Note: the PDK is modified. The flow below ran on IHP SG13G2 with a modified .lib file, in which the cells' delays, pin capacitances and power were randomly rescaled. The results are therefore not those of the original IHP SG13G2. The other PDK files (.lef, .gds, wire RC) are unchanged.

[config.mk]
export PLATFORM = ihp-sg13g2
export DESIGN_NAME = booth_multiplier_core
export DESIGN_NICKNAME = d
export VERILOG_FILES = /design/src/rtl/booth_pkg.sv /design/src/rtl/booth_step.sv /design/src/rtl/booth_multiplier_core.sv
export SDC_FILE = /design/constraint.sdc
export NUM_CORES = 1
export LEC_CHECK = 0
export BUFFER_PORTS_ARGS = -buffer_cell sg13g2_buf_2
export CORE_MARGIN = 18
export CORE_UTILIZATION = 54
export CTS_BUF_LIST = sg13g2_buf_4
export DETAILED_ROUTE_END_ITERATION = 7
export LIB_FILES = /design/modified/sg13g2_stdcell_typ_1p20V_25C.lib
export PLACE_DENSITY = 0.87
export RECOVER_POWER = 100
export SYNTH_ARGS = -nofsm -noshare
export SYNTH_HDL_FRONTEND = slang
export SYNTH_HIERARCHICAL = 1
export SYNTH_SLANG_ARGS = --single-unit
[constraint.sdc]
create_clock -name clk -period 2.5 [get_ports clk]
set_clock_uncertainty 0.05 [all_clocks]
set_input_delay 0.5 -clock clk [delete_from_list [all_inputs] [get_ports clk]]
set_output_delay 0.5 -clock clk [all_outputs]
set_load 0.01 [all_outputs]
[src/rtl/booth_pkg.sv]
// Shared types and defaults for the radix-2 Booth multiplier.
// Used by booth_step and booth_multiplier_core.
package booth_pkg;

  localparam int unsigned DEF_X = 4;
  localparam int unsigned DEF_Y = 4;

  typedef enum logic {
    ST_IDLE = 1'b0,
    ST_RUN  = 1'b1
  } booth_state_t;

  typedef enum logic [1:0] {
    OP_NOP = 2'd0,
    OP_ADD = 2'd1,
    OP_SUB = 2'd2
  } booth_op_t;

  // Radix-2 recoding of the {Q[0], Q_1} pair.
  function automatic booth_op_t booth_decode(input logic q0, input logic q_1);
    booth_op_t op;
    case ({q0, q_1})
      2'b01:   op = OP_ADD;
      2'b10:   op = OP_SUB;
      default: op = OP_NOP;
    endcase
    return op;
  endfunction

endpackage

[src/rtl/booth_step.sv]
// One combinational Booth iteration: conditional add/subtract of M into A,
// followed by an arithmetic right shift of {A, Q, Q_1}.
module booth_step
  import booth_pkg::*;
#(
  parameter int X = DEF_X,
  parameter int Y = DEF_Y
) (
  input  logic [X+1:0] i_a,
  input  logic [Y-1:0] i_q,
  input  logic         i_q1,
  input  logic [X+1:0] i_m,
  output logic [X+1:0] o_a,
  output logic [Y-1:0] o_q,
  output logic         o_q1
);

  booth_op_t    w_op;
  logic [X+1:0] w_sum;

  assign w_op = booth_decode(i_q[0], i_q1);

  always_comb begin
    w_sum = i_a;
    case (w_op)
      OP_ADD:  w_sum = i_a + i_m;
      OP_SUB:  w_sum = i_a - i_m;
      default: w_sum = i_a;
    endcase
  end

  // A is one bit wider than M needs, so the sign bit of w_sum is always valid.
  assign o_a  = {w_sum[X+1], w_sum[X+1:1]};
  assign o_q  = {w_sum[0], i_q[Y-1:1]};
  assign o_q1 = i_q[0];

endmodule

[src/rtl/booth_multiplier_core.sv]
// Sequential radix-2 Booth multiplier, one iteration per clock.
// Optional BOOTH_OVF_FLAG_EN adds an ovf output flagging a truncated product.
//
// state   | meaning
// --------+--------------------------------------------------------------
// ST_IDLE | waiting; loads operands on any edge where en is high
// ST_RUN  | performing Booth steps; last step writes P_final and pulses done
module booth_multiplier_core
  import booth_pkg::*;
#(
  parameter int X = DEF_X,
  parameter int Y = DEF_Y
) (
  input  logic           clk,
  input  logic           rst_n,
  input  logic           en,
  input  logic [X:0]     m,
  input  logic [Y-1:0]   r,
  output logic [X+Y-1:0] P_final,
  output logic           done,
  output logic           busy
`ifdef BOOTH_OVF_FLAG_EN
  ,output logic          ovf
`endif
);

  localparam int CW = $clog2(Y + 1);

  booth_state_t r_state;
  booth_state_t w_state_nxt;

  logic [X+1:0]   r_m;
  logic [X+1:0]   r_a;
  logic [Y-1:0]   r_q;
  logic           r_q1;
  logic [CW-1:0]  r_cnt;
  logic [X+Y-1:0] r_p_final;
  logic           r_done;

  logic [X+1:0]   w_a_nxt;
  logic [Y-1:0]   w_q_nxt;
  logic           w_q1_nxt;
  logic           w_load;
  logic           w_step;
  logic           w_last;

  booth_step #(
    .X (X),
    .Y (Y)
  ) u_step (
    .i_a  (r_a),
    .i_q  (r_q),
    .i_q1 (r_q1),
    .i_m  (r_m),
    .o_a  (w_a_nxt),
    .o_q  (w_q_nxt),
    .o_q1 (w_q1_nxt)
  );

  always_ff @(posedge clk or negedge rst_n) begin
    if (!rst_n) r_state <= ST_IDLE;
    else        r_state <= w_state_nxt;
  end

  always_comb begin
    w_state_nxt = r_state;
    w_load      = 1'b0;
    w_step      = 1'b0;
    w_last      = 1'b0;
    case (r_state)
      ST_IDLE: begin
        if (en) begin
          w_load      = 1'b1;
          w_state_nxt = ST_RUN;
        end
      end
      ST_RUN: begin
        w_step = 1'b1;
        if (r_cnt == CW'(1)) begin
          w_last      = 1'b1;
          w_state_nxt = ST_IDLE;
        end
      end
      default: w_state_nxt = ST_IDLE;
    endcase
  end

  always_ff @(posedge clk or negedge rst_n) begin
    if (!rst_n) begin
      r_m       <= '0;
      r_a       <= '0;
      r_q       <= '0;
      r_q1      <= 1'b0;
      r_cnt     <= '0;
      r_p_final <= '0;
      r_done    <= 1'b0;
    end else begin
      r_done <= 1'b0;
      if (w_load) begin
        r_m   <= {m[X], m};
        r_a   <= '0;
        r_q   <= r;
        r_q1  <= 1'b0;
        r_cnt <= CW'(Y);
      end else if (w_step) begin
        r_a   <= w_a_nxt;
        r_q   <= w_q_nxt;
        r_q1  <= w_q1_nxt;
        r_cnt <= r_cnt - CW'(1);
        if (w_last) begin
          // Low X+Y bits of {A,Q}; the upper bits wrap away.
          r_p_final <= {w_a_nxt[X-1:0], w_q_nxt};
          r_done    <= 1'b1;
        end
      end
    end
  end

`ifdef BOOTH_OVF_FLAG_EN
  logic r_ovf;

  always_ff @(posedge clk or negedge rst_n) begin
    if (!rst_n) begin
      r_ovf <= 1'b0;
    end else if (w_last) begin
      r_ovf <= (w_a_nxt[X+1] != w_a_nxt[X-1]) || (w_a_nxt[X] != w_a_nxt[X-1]);
    end
  end

  assign ovf = r_ovf;
`endif

  assign P_final = r_p_final;
  assign done    = r_done;
  assign busy    = (r_state == ST_RUN);

endmodule

[ihp-sg13g2_excerpts/config.mk]
# From ihp-sg13g2/config.mk (excerpt)
# A value set with ?= is a default, which the design's own settings replace.
export DONT_USE_CELLS += \
sg13g2_lgcp_1 \
sg13g2_sighold \
sg13g2_slgcp_1 \
sg13g2_dfrbp_2
export IO_PLACER_V ?= Metal2
export IO_PLACER_H ?= Metal3
export CORE_MARGIN ?= 17.5
export PLACE_DENSITY ?= 0.65
export MIN_ROUTING_LAYER    ?= Metal2
export MAX_ROUTING_LAYER    ?= Metal5
[ihp-sg13g2_excerpts/tech.lef]
# From ihp-sg13g2/lef/sg13g2_tech.lef (excerpt)
LAYER Metal1
  TYPE ROUTING ;
  DIRECTION HORIZONTAL ;
  PITCH 0.42 ;
  WIDTH 0.16 ;
END Metal1
LAYER Metal2
  TYPE ROUTING ;
  DIRECTION VERTICAL ;
  PITCH 0.48 ;
  WIDTH 0.20 ;
END Metal2
LAYER Metal3
  TYPE ROUTING ;
  DIRECTION HORIZONTAL ;
  PITCH 0.42 ;
  WIDTH 0.20 ;
END Metal3
LAYER Metal4
  TYPE ROUTING ;
  DIRECTION VERTICAL ;
  PITCH 0.48 ;
  WIDTH 0.20 ;
END Metal4
LAYER Metal5
  TYPE ROUTING ;
  DIRECTION HORIZONTAL ;
  PITCH 0.42 ;
  WIDTH 0.20 ;
END Metal5
# From ihp-sg13g2/lef/sg13g2_stdcell.lef (excerpt)
SITE CoreSite
  CLASS CORE ;
  SIZE 0.48 BY 3.78 ;
END CoreSite
[ihp-sg13g2_excerpts/setRC.tcl]
# From ihp-sg13g2/setRC.tcl (excerpt)
# kohm/um and pF/um, for estimates until the routed wires are extracted.
set_layer_rc -layer Metal2 -resistance 2.53519E-03 -capacitance 1.69121E-04
set_layer_rc -layer Metal3 -resistance 1.54329E-03 -capacitance 1.82832E-04
set_layer_rc -layer Metal4 -resistance 6.31424E-04 -capacitance 1.66454E-04
set_layer_rc -layer Metal5 -resistance 6.84051E-04 -capacitance 8.57431E-05
set_wire_rc -signal -resistance 2.07259E-03 -capacitance 1.73072E-04
set_wire_rc -clock -resistance 2.48603E-03 -capacitance 1.44812E-04
[ihp-sg13g2_excerpts/modified/cells.lib]
/* Modified .lib (not the original IHP SG13G2 values) */
/* An excerpt, not the whole library; the values are the modified ones that the flow read. Cells:
   for some kinds of gate, the type with the most total area after synthesis. Some cells of the
   worst setup path after synthesis are included. Delay tables are given for some arcs of that path,
   cut to the rows and columns near its slews and loads. Where several tables fit an arc's edges,
   the slowest sets its delay; tables that set no delay on this path are left out. Further tables
   are examples, with their first few index points only. Other cells, attributes and tables are
   omitted. */
/* /design/modified/sg13g2_stdcell_typ_1p20V_25C.lib (modified) */
library (sg13g2_stdcell_typ_1p20V_25C) {
  delay_model : table_lookup;
  capacitive_load_unit (1,pf);
  leakage_power_unit : "1pW";
  time_unit : "1ns";
  voltage_unit : "1V";
  input_threshold_pct_fall : 50;
  input_threshold_pct_rise : 50;
  nom_voltage : 1.2;
  output_threshold_pct_fall : 50;
  output_threshold_pct_rise : 50;
  slew_lower_threshold_pct_fall : 20;
  slew_lower_threshold_pct_rise : 20;
  slew_upper_threshold_pct_fall : 80;
  slew_upper_threshold_pct_rise : 80;
  power_lut_template (POWER_7x7ds1) {
    variable_1 : input_transition_time;
    variable_2 : total_output_net_capacitance;
  }
  lu_table_template (TIMING_DELAY_7x7ds1) {
    variable_1 : input_net_transition;
    variable_2 : total_output_net_capacitance;
  }
  power_lut_template (passive_POWER_7x1ds1) {
    variable_1 : input_transition_time;
  }
  cell (sg13g2_a22oi_1) {
    area : 10.8486;
    cell_leakage_power : 131.922;
    pin (Y) {
      direction : "output";
      function : "!((A1*A2)+(B1*B2))";
      timing () {
        related_pin : "A2";
        timing_sense : negative_unate;
        timing_type : combinational;
        when : "(A1 * B1)";
        cell_fall (TIMING_DELAY_7x7ds1) {
          index_1 ("0.0186, 0.0966, 0.174");
          index_2 ("0.001, 0.0234");
          values ( \
            "0.0362867, 0.107514", \
            "0.0589283, 0.135513", \
            "0.0743319, 0.160008" \
          );
        }
      }
    }
    pin (A1) {
      direction : "input";
      capacitance : 0.00229667;
    }
    pin (A2) {
      direction : "input";
      capacitance : 0.00229081;
    }
    pin (B1) {
      direction : "input";
      capacitance : 0.00224802;
    }
    pin (B2) {
      direction : "input";
      capacitance : 0.00223139;
    }
  }
  cell (sg13g2_buf_1) {
    area : 7.2576;
    cell_leakage_power : 80.5314;
    pin (X) {
      direction : "output";
      function : "A";
      timing () {
        related_pin : "A";
        timing_sense : positive_unate;
        timing_type : combinational;
        cell_rise (TIMING_DELAY_7x7ds1) {
          index_1 ("0.0186, 0.0966, 0.174");
          index_2 ("0.001, 0.0234");
          values ( \
            "0.0482099, 0.111856", \
            "0.0804851, 0.144751", \
            "0.100674, 0.165656" \
          );
        }
      }
    }
    pin (A) {
      direction : "input";
      capacitance : 0.00226339;
    }
  }
  cell (sg13g2_dfrbpq_1) {
    area : 48.9888;
    cell_leakage_power : 342.046;
    pin (Q) {
      direction : "output";
      function : "IQ";
      timing () {
        related_pin : "CLK";
        timing_sense : non_unate;
        timing_type : rising_edge;
        cell_rise (TIMING_DELAY_7x7ds1) {
          index_1 ("0.0186, 0.0966");
          index_2 ("0.001, 0.0234, 0.039");
          values ( \
            "0.157875, 0.223772, 0.267521", \
            "0.195822, 0.262299, 0.306165" \
          );
        }
      }
    }
    pin (CLK) {
      direction : "input";
      capacitance : 0.00271429;
      internal_power () {
        rise_power (passive_POWER_7x1ds1) {
          index_1 ("0.0186, 0.0966, 0.174");
          values ( \
            "0.00651761, 0.00628969, 0.00630527" \
          );
        }
      }
    }
    pin (D) {
      direction : "input";
      capacitance : 0.00139123;
    }
    pin (RESET_B) {
      direction : "input";
      capacitance : 0.00498493;
    }
    ff (IQ,IQN) {
      clear : "RESET_B'";
      clocked_on : "CLK";
      next_state : "D";
    }
  }
  cell (sg13g2_inv_1) {
    area : 5.4432;
    cell_leakage_power : 31.5016;
    pin (Y) {
      direction : "output";
      function : "!(A)";
      timing () {
        related_pin : "A";
        timing_sense : negative_unate;
        timing_type : combinational;
        cell_rise (TIMING_DELAY_7x7ds1) {
          index_1 ("0.0186, 0.0966, 0.174");
          index_2 ("0.001, 0.0234, 0.039");
          values ( \
            "0.0217986, 0.0899907, 0.135825", \
            "0.0422234, 0.135022, 0.182683", \
            "0.0524269, 0.170692, 0.223911" \
          );
        }
      }
    }
    pin (A) {
      direction : "input";
      capacitance : 0.00272408;
    }
  }
  cell (sg13g2_mux2_1) {
    area : 18.144;
    cell_leakage_power : 147.803;
    pin (X) {
      direction : "output";
      function : "(!S*A0)+(S*A1)";
      timing () {
        related_pin : "A0";
        timing_sense : positive_unate;
        timing_type : combinational;
        cell_rise (TIMING_DELAY_7x7ds1) {
          index_1 ("0.0186, 0.0966");
          index_2 ("0.001, 0.0234, 0.039");
          values ( \
            "0.0738744, 0.139909, 0.181417", \
            "0.107082, 0.173428, 0.215026" \
          );
        }
      }
      internal_power () {
        related_pin : "S";
        rise_power (POWER_7x7ds1) {
          index_1 ("0.0186, 0.0966, 0.174");
          index_2 ("0.001, 0.0234");
          values ( \
            "0.00971214, 0.0101194", \
            "0.00961441, 0.010001", \
            "0.00958103, 0.00989186" \
          );
        }
      }
    }
    pin (A0) {
      direction : "input";
      capacitance : 0.00208541;
    }
    pin (A1) {
      direction : "input";
      capacitance : 0.00216346;
    }
    pin (S) {
      direction : "input";
      capacitance : 0.00378773;
    }
  }
  cell (sg13g2_nand2_1) {
    area : 7.2576;
    cell_leakage_power : 59.3093;
    pin (Y) {
      direction : "output";
      function : "!(A*B)";
      timing () {
        related_pin : "B";
        timing_sense : negative_unate;
        timing_type : combinational;
        cell_fall (TIMING_DELAY_7x7ds1) {
          index_1 ("0.0186, 0.0966, 0.174");
          index_2 ("0.001, 0.0234");
          values ( \
            "0.0371646, 0.135866", \
            "0.0632761, 0.174964", \
            "0.0784095, 0.208141" \
          );
        }
      }
    }
    pin (A) {
      direction : "input";
      capacitance : 0.00202015;
    }
    pin (B) {
      direction : "input";
      capacitance : 0.00208468;
    }
  }
  cell (sg13g2_nor2_1) {
    area : 7.2576;
    cell_leakage_power : 69.6557;
    pin (Y) {
      direction : "output";
      function : "!(A+B)";
    }
    pin (A) {
      direction : "input";
      capacitance : 0.00294946;
    }
    pin (B) {
      direction : "input";
      capacitance : 0.00283149;
    }
  }
  cell (sg13g2_nor2b_2) {
    area : 12.7008;
    pin (Y) {
      direction : "output";
      function : "!(A+!B_N)";
      timing () {
        related_pin : "B_N";
        timing_sense : positive_unate;
        timing_type : combinational;
        cell_rise (TIMING_DELAY_7x7ds1) {
          index_1 ("0.0186, 0.0966");
          index_2 ("0.001, 0.0468");
          values ( \
            "0.0691304, 0.188304", \
            "0.102594, 0.221872" \
          );
        }
      }
    }
    pin (A) {
      direction : "input";
      capacitance : 0.0055015;
    }
    pin (B_N) {
      direction : "input";
      capacitance : 0.00260006;
    }
  }
  cell (sg13g2_o21ai_1) {
    area : 9.072;
    cell_leakage_power : 87.3816;
    pin (Y) {
      direction : "output";
      function : "!((A1+A2)*B1)";
      timing () {
        related_pin : "A2";
        timing_sense : negative_unate;
        timing_type : combinational;
        cell_fall (TIMING_DELAY_7x7ds1) {
          index_1 ("0.0966, 0.174");
          index_2 ("0.001, 0.0234, 0.039");
          values ( \
            "0.0494268, 0.133305, 0.184668", \
            "0.0594643, 0.156145, 0.209943" \
          );
        }
      }
    }
    pin (A1) {
      direction : "input";
      capacitance : 0.00350641;
    }
    pin (A2) {
      direction : "input";
      capacitance : 0.00347422;
    }
    pin (B1) {
      direction : "input";
      capacitance : 0.00333802;
    }
  }
  cell (sg13g2_or3_2) {
    area : 14.5152;
    cell_leakage_power : 155.05;
    pin (X) {
      direction : "output";
      function : "(A+B+C)";
      timing () {
        related_pin : "A";
        timing_sense : positive_unate;
        timing_type : combinational;
        cell_rise (TIMING_DELAY_7x7ds1) {
          index_1 ("0.0186, 0.0966, 0.174");
          index_2 ("0.001, 0.0468, 0.078");
          values ( \
            "0.0513834, 0.102207, 0.132517", \
            "0.081589, 0.1329, 0.163122", \
            "0.10323, 0.155941, 0.186075" \
          );
        }
      }
    }
    pin (A) {
      direction : "input";
      capacitance : 0.00255983;
    }
    pin (B) {
      direction : "input";
      capacitance : 0.00249632;
    }
    pin (C) {
      direction : "input";
      capacitance : 0.00237274;
    }
  }
  cell (sg13g2_xnor2_1) {
    area : 14.5152;
    cell_leakage_power : 107.122;
    pin (Y) {
      direction : "output";
      function : "!(A^B)";
      internal_power () {
        related_pin : "B";
        rise_power (POWER_7x7ds1) {
          index_1 ("0.0186, 0.0966");
          index_2 ("0.001, 0.0234");
          values ( \
            "0.00636373, 0.00633728", \
            "0.00609398, 0.0062201" \
          );
        }
      }
    }
    pin (A) {
      direction : "input";
      capacitance : 0.0053407;
    }
    pin (B) {
      direction : "input";
      capacitance : 0.00483389;
    }
  }
  cell (sg13g2_xor2_1) {
    area : 14.5152;
    pin (X) {
      direction : "output";
      function : "(A^B)";
      timing () {
        related_pin : "B";
        timing_sense : non_unate;
        timing_type : combinational;
        cell_rise (TIMING_DELAY_7x7ds1) {
          index_1 ("0.0186, 0.0966");
          index_2 ("0.001, 0.0234");
          values ( \
            "0.0428266, 0.155649", \
            "0.065202, 0.183003" \
          );
        }
      }
    }
    pin (A) {
      direction : "input";
      capacitance : 0.00545801;
    }
    pin (B) {
      direction : "input";
      capacitance : 0.00487883;
    }
  }
}
(results with the modified .lib)
* The excerpt's cells in the synthesized netlist
** Cells by type
- dfrbpq_1 :: count 29, total area 1420.7 um^2
- mux2_1 :: count 14, total area 254.0 um^2
- xnor2_1 :: count 9, total area 130.6 um^2
- a22oi_1 :: count 11, total area 119.3 um^2
- nand2_1 :: count 14, total area 101.6 um^2
- inv_1 :: count 15, total area 81.6 um^2
- o21ai_1 :: count 9, total area 81.6 um^2
- nor2_1 :: count 7, total area 50.8 um^2
- xor2_1 :: count 3, total area 43.5 um^2
- buf_1 :: count 5, total area 36.3 um^2
- or3_2 :: count 1, total area 14.5 um^2
- nor2b_2 :: count 1, total area 12.7 um^2
- types not in the excerpt (19) :: count 45, total area 499.0 um^2
- total :: count 163, total area 2846.4 um^2

* Cell delays on the worst setup path before layout
Ideal clock, no wire load.
** Launch
- Path kind :: reg-to-reg
- Clock arrival at the launching flip-flop :: 0.0000 ns
** Arcs
- dfrbpq_1 :: timing arc CLK to Q, transitions rise to rise, input transition 0.0000 ns, load capacitance 0.0144 pF, cell delay 0.1882 ns, arrival at the output 0.1882 ns
- nor2b_2 :: timing arc B_N to Y, transitions rise to rise, input transition 0.0694 ns, load capacitance 0.0203 pF, cell delay 0.1412 ns, arrival at the output 0.3294 ns
- a21oi_2 :: timing arc B1 to Y, transitions rise to fall, input transition 0.0916 ns, load capacitance 0.0048 pF, cell delay 0.0336 ns, arrival at the output 0.3630 ns
- xor2_1 :: timing arc B to X, transitions fall to rise, input transition 0.0318 ns, load capacitance 0.0210 pF, cell delay 0.1480 ns, arrival at the output 0.5110 ns
- nand2_1 :: timing arc B to Y, transitions rise to fall, input transition 0.1698 ns, load capacitance 0.0022 pF, cell delay 0.0844 ns, arrival at the output 0.5954 ns
- a221oi_1 :: timing arc A2 to Y, transitions fall to rise, input transition 0.0463 ns, load capacitance 0.0088 pF, cell delay 0.1490 ns, arrival at the output 0.7445 ns
- o21ai_1 :: timing arc A2 to Y, transitions rise to fall, input transition 0.1337 ns, load capacitance 0.0048 pF, cell delay 0.0696 ns, arrival at the output 0.8140 ns
- xnor2_1 :: timing arc B to Y, transitions fall to fall, input transition 0.0462 ns, load capacitance 0.0022 pF, cell delay 0.0751 ns, arrival at the output 0.8892 ns
- a22oi_1 :: timing arc A2 to Y, transitions fall to rise, input transition 0.0334 ns, load capacitance 0.0048 pF, cell delay 0.0673 ns, arrival at the output 0.9564 ns
- xnor2_1 :: timing arc B to Y, transitions rise to rise, input transition 0.0626 ns, load capacitance 0.0046 pF, cell delay 0.0825 ns, arrival at the output 1.0389 ns
- buf_1 :: timing arc A to X, transitions rise to rise, input transition 0.0632 ns, load capacitance 0.0023 pF, cell delay 0.0705 ns, arrival at the output 1.1094 ns
- a22oi_1 :: timing arc A2 to Y, transitions rise to fall, input transition 0.0213 ns, load capacitance 0.0027 pF, cell delay 0.0424 ns, arrival at the output 1.1518 ns
- inv_1 :: timing arc A to Y, transitions fall to rise, input transition 0.0438 ns, load capacitance 0.0014 pF, cell delay 0.0297 ns, arrival at the output 1.1815 ns
** At the end point
- Data arrival time :: 1.1815 ns
- Data required time :: 2.3330 ns
- Path slack :: 1.1515 ns

(results with the modified .lib)
==> out/results.ini <==
[grt]
grt_pass1_wl_um = 8120
grt_util_metal3 = 0.0814
grt_pass1_vias = 1290
metal2_usage = 0.185
grt_max_degree = 9
grt-ovfl-total = 0
grt_usage = 0.0632
grt-busiest-layer = Metal2
antenna_found_initial = 0
gr-usage-metal4 = 0

[worst_setup_path]
path_max_fanout = 7
endpoint_kind = register
r2r_end = r_a[4]
critPathKind = register to register
critPathRequiredTime_ns = 2.54
rrSetupSlack_ns = 0.86
r2r_start = r_q[0]
worst-r2r-cell-count = 11
startpoint_type = register
crit_arrival_ns = 1.69

[timing]
setup_ws_ns = 0.855
clock.fmax_mhz = 608
setup-violations-final = 0
min_period_ns = 1.64
slew_headroom = 0.910
fin_crit_sh = 0.658
drv_fanout = 0
rsz0062_at_grt = no
slew_viol_final = 0
setup-tns-final_ns = 0
final-hold-violation-count = 0
worst_slew_pin_slew_ns = 0.224

[placed_design]
gp_congestion = 0.478
dpl.hpwl_um = 3880
placed_cells = 185
placed_cell_area_um2 = 3020
port_buffers = 21
place_ws_ns = 0.975

[route]
antenna_left = 0
wl_per_cell_um = 25.9
first_iter_violations = 109
drt_wl_total_um = 5100
dr.pass1.iters = 4
vias_per_cell = 6.73
vias = 1326
drcViolationCount = 0

[synth]
ys_seq_area_frac = 0.499
synth_area_um2 = 2850
post_synth.cell_area_avg_um2 = 17.5
synth_top_area_cell = dfrbpq_1
netlist_instances = 163
yosys_warnings = 4
synth_nets = 175
ys_ff_latch = 29
yosysUniqueCellTypes = 31
yosysTopAreaCellShare = 0.499
synthTopCellsByArea = dfrbpq_1 50%, mux2_1 8.9%, xnor2_1 4.6%, a22oi_1 4.2%, a21oi_1 3.8%

[clock_network]
cts_setup_buffers = 0
clk_latency_ns = 0.21
cts_tree = built
htree_levels = 3
ctsResizeCount = 0
cts_buffer_depth = 2
cts_root_buf = buf_4
numCtsBuffers = 9
clk_pin_slew_worst_paths_ns = 0.04
holdBufCountCts = 0
cts.sinks = 29

[worst_hold_path]
holdPathStages = 1
hp-start = r_cnt[2]
hold_path_end = r_cnt[2]
worstHoldPathType = register to register

[die]
fp.dieH_um = 109
start_util = 0.581
coreArea_um2 = 4900
rows = 18
num_io_pins = 22
die_area_um2 = 11800
well_tap_count = 0
die_w_um = 109

[layout]
drive_gt1_frac = 0.112
nets = 208
final_cell_area_um2 = 3130
diodes = 0
fillers = 240
area_delta_synth_final_pct = 9.94
layoutNonFillerInstCount = 197

[job]
maxCapViolations = 0

[status]
status = completed

==> per-stage QoR <==
| stage | util | hold WS, ns |
|---|---|---|
| detailed placement | 0.617 | 0.206 |
| CTS | 0.647 | 0.217 |
| global route | 0.639 | 0.238 |
| floorplan | - | 0.189 |
| finish | 0.639 | 0.214 |
| global placement | 0.617 | 0.198 |
==> final cells by class <==
type,instances,area [µm²],share of cell area
Clock inverter,3,16.3,0.00522
Clock buffer,9,131,0.0417
Inverter,16,99.8,0.0319
Multi-Input combinational cell,109,1220,0.390
Sequential cell,29,1420,0.454
Timing Repair Buffer,31,241,0.0771
==> how the worst max path moves through the flow <==
stage,start,cells past startpoint,end
2_1_floorplan,r_q[0],12,r_a[5]
3_3_place_gp,r_m[0],12,r_a[4]
3_5_place_dp,r_m[0],12,r_a[4]
4_1_cts,r_m[0],12,r_a[4]
5_1_grt,r_q[0],11,r_a[4]
6_report,r_q[0],11,r_a[4]
==> placed cells by master, fill, tap and decap left out <==
master     n
or2_1      1
a21oi_1   13
nor4_1     1
nand2b_1   5
inv_8      1
a221oi_1   4
or3_2      1
a22oi_1   11
dfrbpq_1  29
or2_2      1
o21ai_1    9
nand3_1    1
nor3_1     1
a21o_1     4
inv_1     18
buf_2      9
nor2b_1    6
nor3_2     1
xnor2_1    9
or3_1      1
xor2_1     3
nor2_1     8
buf_4      9
nand3b_1   1
nand2_1   14
buf_1     22
mux2_1    14
==> sequential cells by signal, summed over array words and instances (netlist names) <==
name / cells
busy: 1
r_m: 5
r_q1: 1
r_cnt: 3
r_q: 4
done: 1
P_final: 8
r_a: 6
==> synthesized netlist by cell type <==
master,instances
or3_1,1
nor2_2,1
xor2_1,3
buf_1,5
nand2b_1,4
a21oi_2,1
inv_8,1
or2_1,1
nand2b_2,1
buf_2,3
o21ai_1,9
nor4_1,1
nor2b_2,1
a22oi_1,11
a21o_1,4
mux2_1,14
nand3b_1,1
nand2_1,14
nand3_1,1
nor2b_1,5
or2_2,1
dfrbpq_1,29
nor2_1,7
or3_2,1
buf_8,1
xnor2_1,9
a21oi_1,12
nor3_1,1
inv_1,15
a221oi_1,4
nor3_2,1
==> routing by layer <==
metal   wire [µm]  vias up
Metal1          -      649
Metal2       2860      614
Metal3       1970       61
Metal4        258        2
Metal5          4        -
==> cells by family after synthesis <==
| kind of cell | Yosys count | share of synthesized area |
|---|---|---|
| muxes | 14 | 0.0892 |
| and+or+nand+nor | 42 | 0.133 |
| AOI/OAI and AO/OA | 41 | 0.152 |
| xor gates and xnor gates | 12 | 0.0612 |
| DFF | 29 | 0.499 |
| buffers and inverters | 25 | 0.0657 |
==> worst max-delay path, cell delays in order, from the launching register on <==
cell and delay, ns:
dfrbpq_1 0.25, nor2b_1 0.25, a21oi_1 0.06, xor2_1 0.20
a21oi_1 0.09, a221oi_1 0.17, a221oi_1 0.09, xor2_1 0.10
a22oi_1 0.08, xnor2_1 0.09, a22oi_1 0.07, inv_1 0.04
Power is not shown: default switching activity piles up to over one toggle a cycle in this logic, so the estimate is an artifact.
